<file path="src/rtl/conv_channel_acc_ctrl_pkg.sv">
// Shared definitions for the channel-input accumulation sequencer: FSM state
// encoding and error-flag bit positions.
package conv_channel_acc_ctrl_pkg;

    typedef enum logic [1:0] {
        ST_IDLE  = 2'd0,
        ST_RUN   = 2'd1,
        ST_DRAIN = 2'd2
    } state_e;

    localparam int ERR_W     = 3;
    localparam int ERR_OVF   = 0;
    localparam int ERR_UNF   = 1;
    localparam int ERR_PROTO = 2;

endpackage

</file>
<file path="src/rtl/conv_pix_ch_counter.sv">
// Pixel/channel position counter: pixel wraps into the channel index, channel
// wraps back to zero; last_o marks the final pixel of the final channel.
module conv_pix_ch_counter
    import conv_channel_acc_ctrl_pkg::*;
#(
    parameter int IMAGE_SIZE     = 65536,
    parameter int CHANNEL_NUM_IN = 3,
    parameter int POINTER_WIDTH  = $clog2(IMAGE_SIZE) + 1,
    parameter int CH_WIDTH       = $clog2(CHANNEL_NUM_IN) + 1
) (
    input  logic                     clk,
    input  logic                     reset,
    input  logic                     clr_i,
    input  logic                     en_i,
    output logic [POINTER_WIDTH-1:0] pix_o,
    output logic [CH_WIDTH-1:0]      ch_o,
    output logic                     last_o
);

    localparam logic [POINTER_WIDTH-1:0] PIX_MAX = POINTER_WIDTH'(IMAGE_SIZE - 1);
    localparam logic [CH_WIDTH-1:0]      CH_MAX  = CH_WIDTH'(CHANNEL_NUM_IN - 1);

    logic [POINTER_WIDTH-1:0] pix_q, pix_d;
    logic [CH_WIDTH-1:0]      ch_q, ch_d;
    logic                     pix_wrap;

    assign pix_wrap = (pix_q == PIX_MAX);

    always_comb begin
        pix_d = pix_q;
        ch_d  = ch_q;
        if (clr_i) begin
            pix_d = '0;
            ch_d  = '0;
        end else if (en_i) begin
            if (pix_wrap) begin
                pix_d = '0;
                ch_d  = (ch_q == CH_MAX) ? '0 : ch_q + CH_WIDTH'(1);
            end else begin
                pix_d = pix_q + POINTER_WIDTH'(1);
            end
        end
    end

    always_ff @(posedge clk or posedge reset) begin
        if (reset) begin
            pix_q <= '0;
            ch_q  <= '0;
        end else begin
            pix_q <= pix_d;
            ch_q  <= ch_d;
        end
    end

    assign pix_o  = pix_q;
    assign ch_o   = ch_q;
    assign last_o = pix_wrap & (ch_q == CH_MAX);

endmodule

</file>
<file path="src/rtl/conv_channel_acc_ctrl.sv">
// Sequencer for the adder / partial-sum FIFO / zero-select accumulation path.
// Operand side and result side are tracked by independent position counters.
module conv_channel_acc_ctrl
    import conv_channel_acc_ctrl_pkg::*;
#(
    parameter int IMAGE_SIZE     = 65536,
    parameter int CHANNEL_NUM_IN = 3,
    parameter int POINTER_WIDTH  = $clog2(IMAGE_SIZE) + 1,
    parameter int CH_WIDTH       = $clog2(CHANNEL_NUM_IN) + 1
) (
    input  logic                clk,
    input  logic                reset,
    input  logic                start,
    input  logic                valid_in,
    input  logic                valid_add,
    input  logic                fifo_full,
    input  logic                fifo_empty,
    output logic                sel_zero,
    output logic                fifo_rd_en,
    output logic                fifo_wr_en,
    output logic                out_valid,
    output logic                busy,
    output logic                done,
    output logic [CH_WIDTH-1:0] in_ch,
    output logic [ERR_W-1:0]    err
);

    localparam logic [CH_WIDTH-1:0] CH_MAX = CH_WIDTH'(CHANNEL_NUM_IN - 1);

    state_e                   state_q, state_d;
    logic [ERR_W-1:0]         err_q, err_d;
    logic                     done_q, done_d;

    logic                     busy_w, run_w, start_acc;
    logic                     in_en, res_en, in_last, res_last;
    logic [POINTER_WIDTH-1:0] in_pix, res_pix;
    logic [CH_WIDTH-1:0]      in_ch_w, res_ch;
    logic                     unused_pix;

    assign busy_w    = (state_q != ST_IDLE);
    assign run_w     = (state_q == ST_RUN);
    assign start_acc = start & (state_q == ST_IDLE);
    assign in_en     = run_w & valid_in;
    assign res_en    = busy_w & valid_add;

    conv_pix_ch_counter #(
        .IMAGE_SIZE    (IMAGE_SIZE),
        .CHANNEL_NUM_IN(CHANNEL_NUM_IN),
        .POINTER_WIDTH (POINTER_WIDTH),
        .CH_WIDTH      (CH_WIDTH)
    ) u_in_cnt (
        .clk   (clk),
        .reset (reset),
        .clr_i (start_acc),
        .en_i  (in_en),
        .pix_o (in_pix),
        .ch_o  (in_ch_w),
        .last_o(in_last)
    );

    conv_pix_ch_counter #(
        .IMAGE_SIZE    (IMAGE_SIZE),
        .CHANNEL_NUM_IN(CHANNEL_NUM_IN),
        .POINTER_WIDTH (POINTER_WIDTH),
        .CH_WIDTH      (CH_WIDTH)
    ) u_res_cnt (
        .clk   (clk),
        .reset (reset),
        .clr_i (start_acc),
        .en_i  (res_en),
        .pix_o (res_pix),
        .ch_o  (res_ch),
        .last_o(res_last)
    );

    // Pixel positions are tracked for debug visibility; sequencing only needs last/ch.
    assign unused_pix = ^{in_pix, res_pix};

    assign sel_zero   = busy_w & (in_ch_w == '0);
    assign fifo_rd_en = in_en & (in_ch_w != '0);
    assign fifo_wr_en = res_en & (res_ch != CH_MAX);
    assign out_valid  = res_en & (res_ch == CH_MAX);

    always_comb begin
        state_d = state_q;
        done_d  = 1'b0;
        err_d   = start_acc ? '0 : err_q;
        err_d[ERR_OVF]   = err_d[ERR_OVF] | (fifo_wr_en & fifo_full);
        err_d[ERR_UNF]   = err_d[ERR_UNF] | (fifo_rd_en & fifo_empty);
        err_d[ERR_PROTO] = err_d[ERR_PROTO] | (valid_in & ~run_w) | (valid_add & ~busy_w);
        case (state_q)
            ST_IDLE:  if (start) state_d = ST_RUN;
            ST_RUN:   if (in_en & in_last) state_d = ST_DRAIN;
            ST_DRAIN: begin
                if (res_en & res_last) begin
                    state_d = ST_IDLE;
                    done_d  = 1'b1;
                end
            end
            default:  state_d = ST_IDLE;
        endcase
    end

    always_ff @(posedge clk or posedge reset) begin
        if (reset) begin
            state_q <= ST_IDLE;
            err_q   <= '0;
            done_q  <= 1'b0;
        end else begin
            state_q <= state_d;
            err_q   <= err_d;
            done_q  <= done_d;
        end
    end

    assign busy  = busy_w;
    assign done  = done_q;
    assign in_ch = in_ch_w;
    assign err   = err_q;

endmodule

</file>
<file path="config.mk">
export PLATFORM = ihp-sg13g2
export DESIGN_NAME = conv_channel_acc_ctrl
export DESIGN_NICKNAME = d
export VERILOG_FILES = /design/src/rtl/conv_channel_acc_ctrl_pkg.sv /design/src/rtl/conv_pix_ch_counter.sv /design/src/rtl/conv_channel_acc_ctrl.sv
export SDC_FILE = /design/constraint.sdc
export NUM_CORES = 1
export LEC_CHECK = 0
export ABC_AREA = 1
export BUFFER_PORTS_ARGS = -buffer_cell sg13g2_buf_2
export CELL_PAD_IN_SITES_DETAIL_PLACEMENT = 0
export CELL_PAD_IN_SITES_GLOBAL_PLACEMENT = 2
export CORE_MARGIN = 22
export CORE_UTILIZATION = 25
export DETAILED_ROUTE_END_ITERATION = 8
export GPL_TIMING_DRIVEN = 0
export PLACE_DENSITY_LB_ADDON = 0.3
export SYNTH_ARGS = -nofsm -noshare
export SYNTH_HDL_FRONTEND = slang
export SYNTH_SLANG_ARGS = --single-unit
</file>
<file path="constraint.sdc">
create_clock -name clk -period 1.6 [get_ports clk]
set_clock_uncertainty 0.1 [all_clocks]
set_input_delay 0.16 -clock clk [delete_from_list [all_inputs] [get_ports clk]]
set_output_delay 0.16 -clock clk [all_outputs]
set_load 0.005 [all_outputs]
</file>
Word level (Yosys, flattened, before mapping). Cells that the tools add are included.

Add/subtract/negate cells: 4. Eq/ne operators: 10. Multiplexer cells: 21. Bitwise logic cells: 21. Reduce and logical (&&, ||, !) cells: 11.

Operators with widths (number): $mux 17 (6); $add 17x1->17 const B (2); $eq 17x16->1 const B (2); $mux 3 (9); $and 1x1->1 (15); $reduce_bool 2->1 (5); $add 3x1->3 const B (2); $eq 3x2->1 const B (2); $mux 2 (3); $pmux 2 s3 (1); $ne 2x2->1 const B (2); $or 1x1->1 (4); $reduce_and 2->1 (2); $logic_not 3->1 (1); $ne 3x2->1 const B (1); $reduce_and 3->1 (1); $reduce_bool 3->1 (1); $eq 2x1->1 const B (1); $eq 2x2->1 const B (1); $logic_not 2->1 (1); $mux 1 (2); $ne 2x1->1 const B (1); $not 1->1 (2).

Flip-flop bits (word level): 46. Input bits: 7. Output and inout port bits: 12. Word-level logic and storage cells: 74.

Longest topological paths before layout. Gate-level depths: netlist of run 1.

Depth in word-level cells: 5. Mapped depth: 12. Mapped depth without buffers: 12.

By module. Synthesis of run 1 repeated with hierarchy kept, for this count alone.

Cell total of the unflattened synthesis: 285. Area total of the unflattened synthesis: 4303.8 um^2.

Modules (own cells, without submodules): conv_pix_ch_counter (instances 2, cells each 121, area each 1850.7 um^2, seq. area each 979.8 um^2); conv_channel_acc_ctrl (instances 1, cells each 43, area each 602.4 um^2, seq. area each 293.9 um^2).

Least setup slack after synthesis of run 1. OpenSTA, ideal clock, no wires.

Path kind: register to register. Start point: reg state_q[0]. End point: reg u_res_cnt.ch_q[1] (netlist: u_res_cnt.ch_o[1]). Setup time: 121 ps. Data arrival time: 1101 ps. Data required time: 1379 ps. Path slack: 277 ps. Cell stages (with the launch flop): 11. Path buffers: 0. Clock period less this slack: 1323 ps. Path through: dfrbpq_1 nor2_2 nor2_2 nand2_2 nor3_2 nand3_1 nor3_2 inv_2 nor2_2 nor2_1 nor2_1.

Cells in the longest elaborated chain, start to end: 4. Elaborated cells on any way between the ends: 8. Classes of those cells: 1 x mux; 2 x bitwise; 5 x reduce/logical.

Ends and longest elaborated chain: from (decl) (line conv_channel_acc_ctrl.sv:30) `state_e state_q, state_d;`; from (signal assigned) (line conv_channel_acc_ctrl.sv:110) `state_q <= state_d;`; $logic_not 2->1 or $reduce_bool 2->1 (tied branches) (line conv_channel_acc_ctrl.sv:42, conv_channel_acc_ctrl.sv:40); $and 1x1->1, on equally long branches (line conv_channel_acc_ctrl.sv:42, conv_channel_acc_ctrl.sv:44); $reduce_bool 2->1 (no source line); $reduce_and 2->1 (no source line); to (signal assigned) (line conv_pix_ch_counter.sv:51) `ch_q <= ch_d;`; to (decl) (line conv_pix_ch_counter.sv:24) `logic [CH_WIDTH-1:0] ch_q, ch_d;`.

Parallel ways exist; a longest one is shown, timed or not. A chain may end at the register's enable or synchronous reset.

Final worst setup path of run 1. Same ends and word-level chain as after synthesis.

==> impl_metrics.ini, run 1 <==
[outcome]
outcome = finished, final reports clean

[timing]
period_needed_ns = 1.44
hold_violations = 0
slew_headroom_pct = 90.1
holdWs_ns = 0.0431
drv_fanout = 0
max_freq_mhz = 694
setup_viol = 0
setup_ws_ns = 0.158
min_period_over_period_pct = 90.1
finalMaxSlewViolations = 0
tightest_slew_ns = 0.247
rsz0062_at_grt = no

[placed_design]
place.gp.congestion = 0.469
placedInstanceArea_um2 = 4270
dp_cells = 293
post-place-ws_ns = -0.0950
post-dp-hpwl_mm = 5.57
io_buffers = 18

[cts]
cts_buffers = 9
cts_tree = done
cts_max_path_buffers = 2
cts_sinks = 46
clock_latency_ns = 0.23
path_clk_slew_ns = 0.05
ctsRootBufferMaster = buf_4
htreeDepth = 3

[yosys]
ys_ff_latch = 46
yosysTopAreaCell = dfrbpq_1
synth_top_area_share_pct = 56.0
synthDistinctLibCells = 21
synth_area_um2 = 4020
synthCells = 263
yosysWarnings = 1
syn_avg_cell_area_um2 = 15.3
synth-seq-area-share_pct = 56.0
synthTopCellsByArea = dfrbpq_1, nor2_1, nor3_1
synth_fp_nets = 270

[global_route]
grt_antenna_before_repair = 0
grt_pass1_wl_mm = 11.5
overflow = 0
grt_util_all_layers_pct = 3.63
grt_max_degree = 9
grt_pass1_vias = 1873

[setup_path]
crit_family = simple AND/OR/NAND/NOR gates
cp_data_required_time_ns = 1.61
cp.arrival_ns = 1.45
crit_fanout = 5
crit_type = reg2reg
cp_common_cell = nor2_2
end_kind = flop
cpPeakStageDelay_ns = 0.22
path_cells = nor2_2 -> nor2_2 -> nand2_2 -> nor3_2 -> nand3_1 -> nor3_2 -> inv_2 -> nor2_2 -> nor2_1 -> nor2_1
cp_slowest_cell = dfrbpq_1
cp_num_buf_inv = 1
startpoint = state_q[0]
cp-start-kind = flop
regToRegStartpoint = state_q[0]

[layout]
finalNonFillerCells = 318
layout_common_cells = dfrbpq_1, inv_1, nor2_1
antenna_cells = 0
drive_gt1_share_pct = 12.9
ff_latch_area_um2 = 2250
nFillCells = 1108
multi_input_area_um2 = 1530
layout_commonest_cell = dfrbpq_1
final_area_um2 = 4550
area_delta_synth_final_pct = 13.2
nets = 325

[drt]
drtAntennaViolNets = 0
routed_via_density = 5.60
drt_iter0_drc = 47
via_count = 1781
drt-pass1-iter-count = 4
drc = 0
wl_per_cell_um = 22.9
drt_wl_total_mm = 7.30

[floorplanning]
io_pins = 19
fp.dieW_um = 171
dieArea_um2 = 29200
fp-row-count = 33
tap_cells = 0
dieHeight_um = 171
initial_core_util_pct = 25.4
core-area_um2 = 15800

[power_and_ir_drop]
power_density_nw_per_um2 = 584
ir_drop_mv = 3.90
leakage_nw = 709

[hold_path]
hp-class = in2reg
hp-start = valid_in

[job]
cap_violations = 0
## cell type report
class / count / area share, %
clock buffers: 9 / 2.87
plain buffers: 4 / 0.638
inverters: 39 / 4.70
multi-input cells: 174 / 33.7
clock inverters: 2 / 0.239
repair buffers: 44 / 8.37
flip-flops and latches: 46 / 49.5
## kinds of logic after synthesis
| logic type | share of synthesized area, % |
|---|---|
| buffers and inverters | 6.04 |
| AND/OR/NAND/NOR | 32.2 |
| flip-flops | 56.0 |
| AO/OA/AOI/OAI | 5.41 |
| XOR/XNOR | 0.361 |
## flip-flops by register name (all words and copies together), names as in the netlist
signal	cells
u_in_cnt.ch_o	3
done	1
state_q	2
u_res_cnt.ch_o	3
u_res_cnt.pix_o	17
err	3
u_in_cnt.pix_o	17
## per-stage QoR
stage | util (%) | setup TNS (ns) | power (mW)
finish | 28.8 | 0 | 2.66
detailed placement | 27.0 | -0.294 | 2.22
floorplan | - | 0 | 2.07
CTS | 28.4 | 0 | 2.69
global route | 28.8 | 0 | 2.80
global placement | 26.5 | -6.53 | 2.20
## cell usage after synthesis
cell / n
a21o_1: 1
a21oi_1: 10
a221oi_1: 1
and2_1: 1
and3_1: 3
buf_1: 4
dfrbpq_1: 46
inv_1: 38
inv_2: 1
nand2_1: 30
nand2_2: 2
nand2b_1: 2
nand3_1: 14
nand4_1: 4
nor2_1: 42
nor2_2: 3
nor2b_1: 13
nor3_1: 31
nor3_2: 5
o21ai_1: 11
xnor2_1: 1
## worst register-to-register path: stages, from the launching register on
cell and delay (ns):
dfrbpq_1 0.22, nor2_2 0.09, nor2_2 0.10, nand2_2 0.11, nor3_2 0.14, nand3_1 0.15, nor3_2 0.17, inv_2 0.09
nor2_2 0.07, nor2_1 0.04, nor2_1 0.06
## layer usage
| layer | track usage [%] | part of all wire (%) | wire [µm] | vias to the layer above |
|---|---|---|---|---|
| Metal3 | 5.58 | 43 | 3100 | 2 |
| Metal4 | 0 | 0.18 | 13 | 0 |
| Metal5 | 0 | 0 | 0 | - |
| Metal1 | - | - | - | 996 |
| Metal2 | 9.38 | 57 | 4180 | 783 |
## worst paths after layout
path,endpoint,slack [ns],cells past startpoint
worst max-delay path,u_res_cnt.ch_o[1],0.16,10
worst min-delay path,err[2],0.04,3
worst max register to register,u_res_cnt.ch_o[1],0.16,10
worst min register to register,u_res_cnt.pix_o[16],0.19,1
max in group asynchronous,u_in_cnt.pix_o[12],0.82,4
min in group asynchronous,u_res_cnt.ch_o[1],0.24,3
## power breakdown
group,switching [mW],internal (mW)
clock,0.253,0.211
sequential,0.0726,1.78
combinational,0.198,0.149
total,0.524,2.14
## timing repair
| action | 4_1_cts | 5_1_grt |
|---|---|---|
| hold endpoints to repair | 3 | 0 |
| pin swaps | 3 | 5 |
| resized for setup | 0 | 3 |
| hold buffers | 3 | 0 |
| setup buffers | 4 | 7 |
| setup endpoints to repair | 5 | 18 |
No activity file was read; power rests on OpenSTA's default activity.
==> inputs of run 2 (changes only) <==
--- a/config.mk
+++ b/config.mk
@@ -5,7 +5,6 @@
 export SDC_FILE = /design/constraint.sdc
 export NUM_CORES = 1
 export LEC_CHECK = 0
-export ABC_AREA = 1
 export BUFFER_PORTS_ARGS = -buffer_cell sg13g2_buf_2
 export CELL_PAD_IN_SITES_DETAIL_PLACEMENT = 0
 export CELL_PAD_IN_SITES_GLOBAL_PLACEMENT = 2
==> impl_metrics.ini, run 2 <==
[outcome]
outcome = finished, final reports clean

[hold_path]
hp-start = valid_in
hp-class = in2reg
hold_depth = 3
whs_endpoint = err[2]

[global_route]
grt_util_all_layers_pct = 3.92
grt_max_degree = 9
overflow = 0
grt_antenna_before_repair = 0
grt_pass1_vias = 2188
grt_pass1_wl_mm = 13.9

[cts]
cts_sinks = 46
cts_buffers = 9
ctsRootBufferMaster = buf_4
postCtsSetupRepairBufs = 0
cts_tree = done
htreeDepth = 3
cts_max_path_buffers = 2
clock_latency_ns = 0.24
path_clk_slew_ns = 0.05

[timing]
min_period_over_period_pct = 91.1
max_freq_mhz = 686
hold_violations = 0
setup_tns_ns = 0
holdWs_ns = 0.0587
finalMaxSlewViolations = 0
period_needed_ns = 1.46
rsz0062_at_grt = no
drv_fanout = 0
slew_headroom_pct = 88.1
tightest_slew_ns = 0.297
setup_viol = 0

[power_and_ir_drop]
total_power_mw = 2.65
power_density_nw_per_um2 = 529
ir_drop_mv = 5.60
leakage_nw = 812

[yosys]
synthTopCellsByArea = dfrbpq_1, nor2_1, xnor2_1
synth-seq-area-share_pct = 49.8
synth_top_area_share_pct = 49.8
synth_commonest_cells = dfrbpq_1, nor2_1, inv_1, a21oi_1, o21ai_1
ys.flop_type = dfrbpq_1
synth_fp_nets = 281
synthDistinctLibCells = 31
yosysTopAreaCell = dfrbpq_1
synth_area_um2 = 4530
synthCells = 274
ys_ff_latch = 46
syn_avg_cell_area_um2 = 16.5
synthMostInstantiatedCell = dfrbpq_1
yosysWarnings = 1

[layout]
nets = 330
layout_common_cells = dfrbpq_1, nor2_1, buf_2, inv_1, buf_1
layout_commonest_cell = dfrbpq_1
antenna_cells = 0
drive_gt1_share_pct = 13.9
area_delta_synth_final_pct = 10.6
finalNonFillerCells = 323
final_area_um2 = 5010

[drt]
drc = 0
routed_via_density = 6.25
drt-metal2-wl_mm = 4.05
wl_per_cell_um = 25.8
wl_metal4_um = 119
via_count = 2019
drt_iter0_drc = 70
drtAntennaViolNets = 0
drt-pass1-iter-count = 4
drt_wl_total_mm = 8.33
wl_metal3_mm = 4.16

[setup_path]
regToRegStartpoint = state_q[0]
crit_fanout = 8
r2r_end = u_res_cnt.pix_o[4]
crit_type = reg2reg
end_kind = flop
cp-start-kind = flop
reg2reg_slack_ns = 0.14
cp.arrival_ns = 1.47
r2r_cells = 9
cp_data_required_time_ns = 1.62

[floorplanning]
core-area_um2 = 17800
dieHeight_um = 179
tap_cells = 0
initial_core_util_pct = 25.5
fp.dieW_um = 179
io_pins = 19
dieArea_um2 = 31900
fp-row-count = 35

[placed_design]
dp_cells = 309
io_buffers = 18
place.gp.congestion = 0.474
placedInstanceArea_um2 = 4820
post-dp-hpwl_mm = 6.27

[job]
cap_violations = 0
run 2: area by class of cell:
class	count	area, µm²
clock inverters	2	10.9
clock buffers	9	131
repair buffers	38	339
flip-flops and latches	46	2250
fillers	1220	12800
plain buffers	13	116
multi-input cells	193	2040
inverters	22	120
run 2: how the worst max path moves through the flow:
stage	start	to	slack (ns)	cells after the start
floorplan	reset	done	0.33	1
global placement	reset	u_res_cnt.pix_o[14]	-0.20	2
detailed placement	state_q[0]	u_res_cnt.pix_o[6]	0.02	9
CTS	state_q[0]	u_res_cnt.pix_o[2]	0.06	9
global route	state_q[0]	fifo_rd_en	0.001	6
finish	state_q[0]	u_res_cnt.pix_o[4]	0.14	9
run 2: where the power goes:
part | total (mW) | switching [mW] | internal (mW)
Combinational | 0.293 | 0.150 | 0.143
Sequential | 1.87 | 0.0945 | 1.78
Clock | 0.485 | 0.273 | 0.211
Total | 2.65 | 0.517 | 2.13
run 2: cells by family after synthesis:
kind of cell,count (synthesis),synth area share [%]
flip-flops,46,49.8
AO/OA/AOI/OAI,34,7.17
AND/OR/NAND/NOR,136,29.8
multiplexers,8,3.21
XOR/XNOR,15,4.81
buffers and inverters,35,5.21
run 2: per-stage QoR:
stage | utilization (%) | setup WS, ns
3_5_place_dp | 27.1 | 0.0166
3_3_place_gp | 26.4 | -0.203
2_1_floorplan | - | 0.329
4_1_cts | 28.1 | 0.0581
5_1_grt | 28.2 | 0.00111
6_report | 28.2 | 0.143
run 2: critical path: stages, from the launching register on:
cell and delay (ns):
dfrbpq_1 0.18, buf_1 0.13, nor2_1 0.13, and2_1 0.11, buf_1 0.09, buf_2 0.11, buf_2 0.14, buf_1 0.13
buf_2 0.15, nor2_1 0.06
run 2: timing repair:
item                                    CTS  global route
hold buffers                              2             1
hold endpoints to repair                  2             1
endpoints found under the setup margin    8             8
resized for setup                         1             1
run 2: per-layer routing:
| metal | part of all wire, % | vias up | global-route usage [%] |
|---|---|---|---|
| Metal1 | - | 1075 | - |
| Metal5 | 0 | - | 0 |
| Metal2 | 49 | 927 | 9.24 |
| Metal4 | 1.4 | 0 | 0 |
| Metal3 | 50 | 17 | 6.73 |
==> inputs of run 3 (changes only) <==
--- a/config.mk
+++ b/config.mk
@@ -10,6 +10,7 @@
 export CELL_PAD_IN_SITES_GLOBAL_PLACEMENT = 2
 export CORE_MARGIN = 22
 export CORE_UTILIZATION = 25
+export CTS_BUF_LIST = sg13g2_buf_16
 export DETAILED_ROUTE_END_ITERATION = 8
 export GPL_TIMING_DRIVEN = 0
 export PLACE_DENSITY_LB_ADDON = 0.3
==> impl_metrics.ini, run 3 (same netlist as run 2, synthesis figures left out) <==
[global_route]
overflow = 0
grt_util_all_layers_pct = 3.96
grt_pass1_vias = 2168
grt_antenna_before_repair = 0
grt_pass1_wl_mm = 13.9
grt_max_degree = 9

[cts]
postCtsSetupRepairBufs = 0
path_clk_slew_ns = 0.02
cts_tree = done
cts_sinks = 46
ctsRootBufferMaster = buf_16
htreeDepth = 3
cts_max_path_buffers = 2
post_cts_resized = 0
cts_buffers = 9
clock_latency_ns = 0.16
cts_hold_buf = 0

[drt]
routed_via_density = 6.28
drt_wl_total_mm = 8.33
drtAntennaViolNets = 0
drc = 0
drt_iter0_drc = 74
wl_per_cell_um = 26.0
via_count = 2011
drt-pass1-iter-count = 4

[timing]
slew_headroom_pct = 88.2
finalMaxSlewViolations = 0
period_needed_ns = 1.44
min_period_over_period_pct = 90.2
tightest_slew_ns = 0.296
setup_viol = 0
max_freq_mhz = 693
drv_fanout = 0
hold_violations = 0
rsz0062_at_grt = no
holdWs_ns = 0.0792

[power_and_ir_drop]
leakage_nw = 807
ir_drop_mv = 11.6
power_density_nw_per_um2 = 641
total_power_mw = 3.36

[layout]
multi_input_area_um2 = 2040
antenna_cells = 0
layout_common_cells = dfrbpq_1, nor2_1, buf_2, inv_1, buf_1
layout_commonest_cell = dfrbpq_1
area_delta_synth_final_pct = 15.7
drive_gt1_share_pct = 14.1
nets = 327
ff_latch_area_um2 = 2250
final_area_um2 = 5240
nFillCells = 1197

[setup_path]
cp_num_buf_inv = 6
cp.arrival_ns = 1.39
cp-start-kind = flop
cp_slowest_cell = dfrbpq_1
path_cells = buf_1 -> nor2_1 -> and2_1 -> buf_1 -> buf_2 -> buf_2 -> buf_1 -> buf_2 -> nor2_1
reg2reg_slack_ns = 0.16
crit_family = buffers and inverters
cpPeakStageDelay_ns = 0.17
cp.depth = 9
end_kind = flop
crit_type = reg2reg
regToRegStartpoint = state_q[0]
cp_data_required_time_ns = 1.54
crit_fanout = 8
r2r_cells = 9
r2r_end = u_res_cnt.pix_o[4]

[floorplanning]
dieArea_um2 = 31900
dieHeight_um = 179
tap_cells = 0
fp-row-count = 35
io_pins = 19
initial_core_util_pct = 25.5
fp.dieW_um = 179
core-area_um2 = 17800

[placed_design]
io_buffers = 18
placedInstanceArea_um2 = 4820
place.gp.congestion = 0.474
post-dp-hpwl_mm = 6.27

[outcome]
outcome = finished, final reports clean

[hold_path]
hold_depth = 3
hp-class = in2reg
whs_endpoint = err[1]
hp-start = fifo_empty

[job]
cap_violations = 0
-- run 3: worst max-delay path by stage --
| stage | startpoint | endpoint |
|---|---|---|
| after floorplan | reset | done |
| after global placement | reset | u_res_cnt.pix_o[14] |
| after detailed placement | state_q[0] | u_res_cnt.pix_o[6] |
| after CTS | state_q[0] | u_res_cnt.pix_o[6] |
| after global routing | state_q[0] | u_in_cnt.pix_o[8] |
| final | state_q[0] | u_res_cnt.pix_o[4] |
-- run 3: worst reg2reg max path: cells and delay by family (launching register included) --
family	cells	stage delay [ns]
AND/OR/NAND/NOR	3	0.30
flip-flops	1	0.17
buffers and inverters	6	0.75
-- run 3: per-layer routing --
metal / global-route usage, % / vias to the layer above / wire [µm]
Metal5: 0 / - / 0
Metal4: 0 / 0 / 36
Metal3: 6.69 / 10 / 4140
Metal2: 9.47 / 927 / 4140
Metal1: - / 1074 / -
-- run 3: stage by stage --
stage | worst slack, ns | util [%] | setup TNS (ns) | instances
after detailed placement | 0.0166 | 27.1 | 0 | 309
after global routing | 0.0298 | 29.5 | 0 | 320
after floorplan | 0.329 | - | 0 | 274
after global placement | -0.203 | 26.4 | -8.78 | 292
after CTS | 0.00363 | 29.4 | 0 | 320
final | 0.156 | 29.5 | 0 | 320
-- run 3: power by group --
part | internal (mW) | switching (mW)
clock | 0.820 | 0.370
sequential | 1.79 | 0.0936
combinational | 0.139 | 0.150
-- run 3: area by class of cell --
cell class              instances  area share (%)
flip-flops and latches         46            43.0
repair buffers                 35            5.54
plain buffers                  13            2.22
multi-input cells             193            38.9
clock buffers                   9            7.79
clock inverters                 2           0.208
inverters                      22            2.29
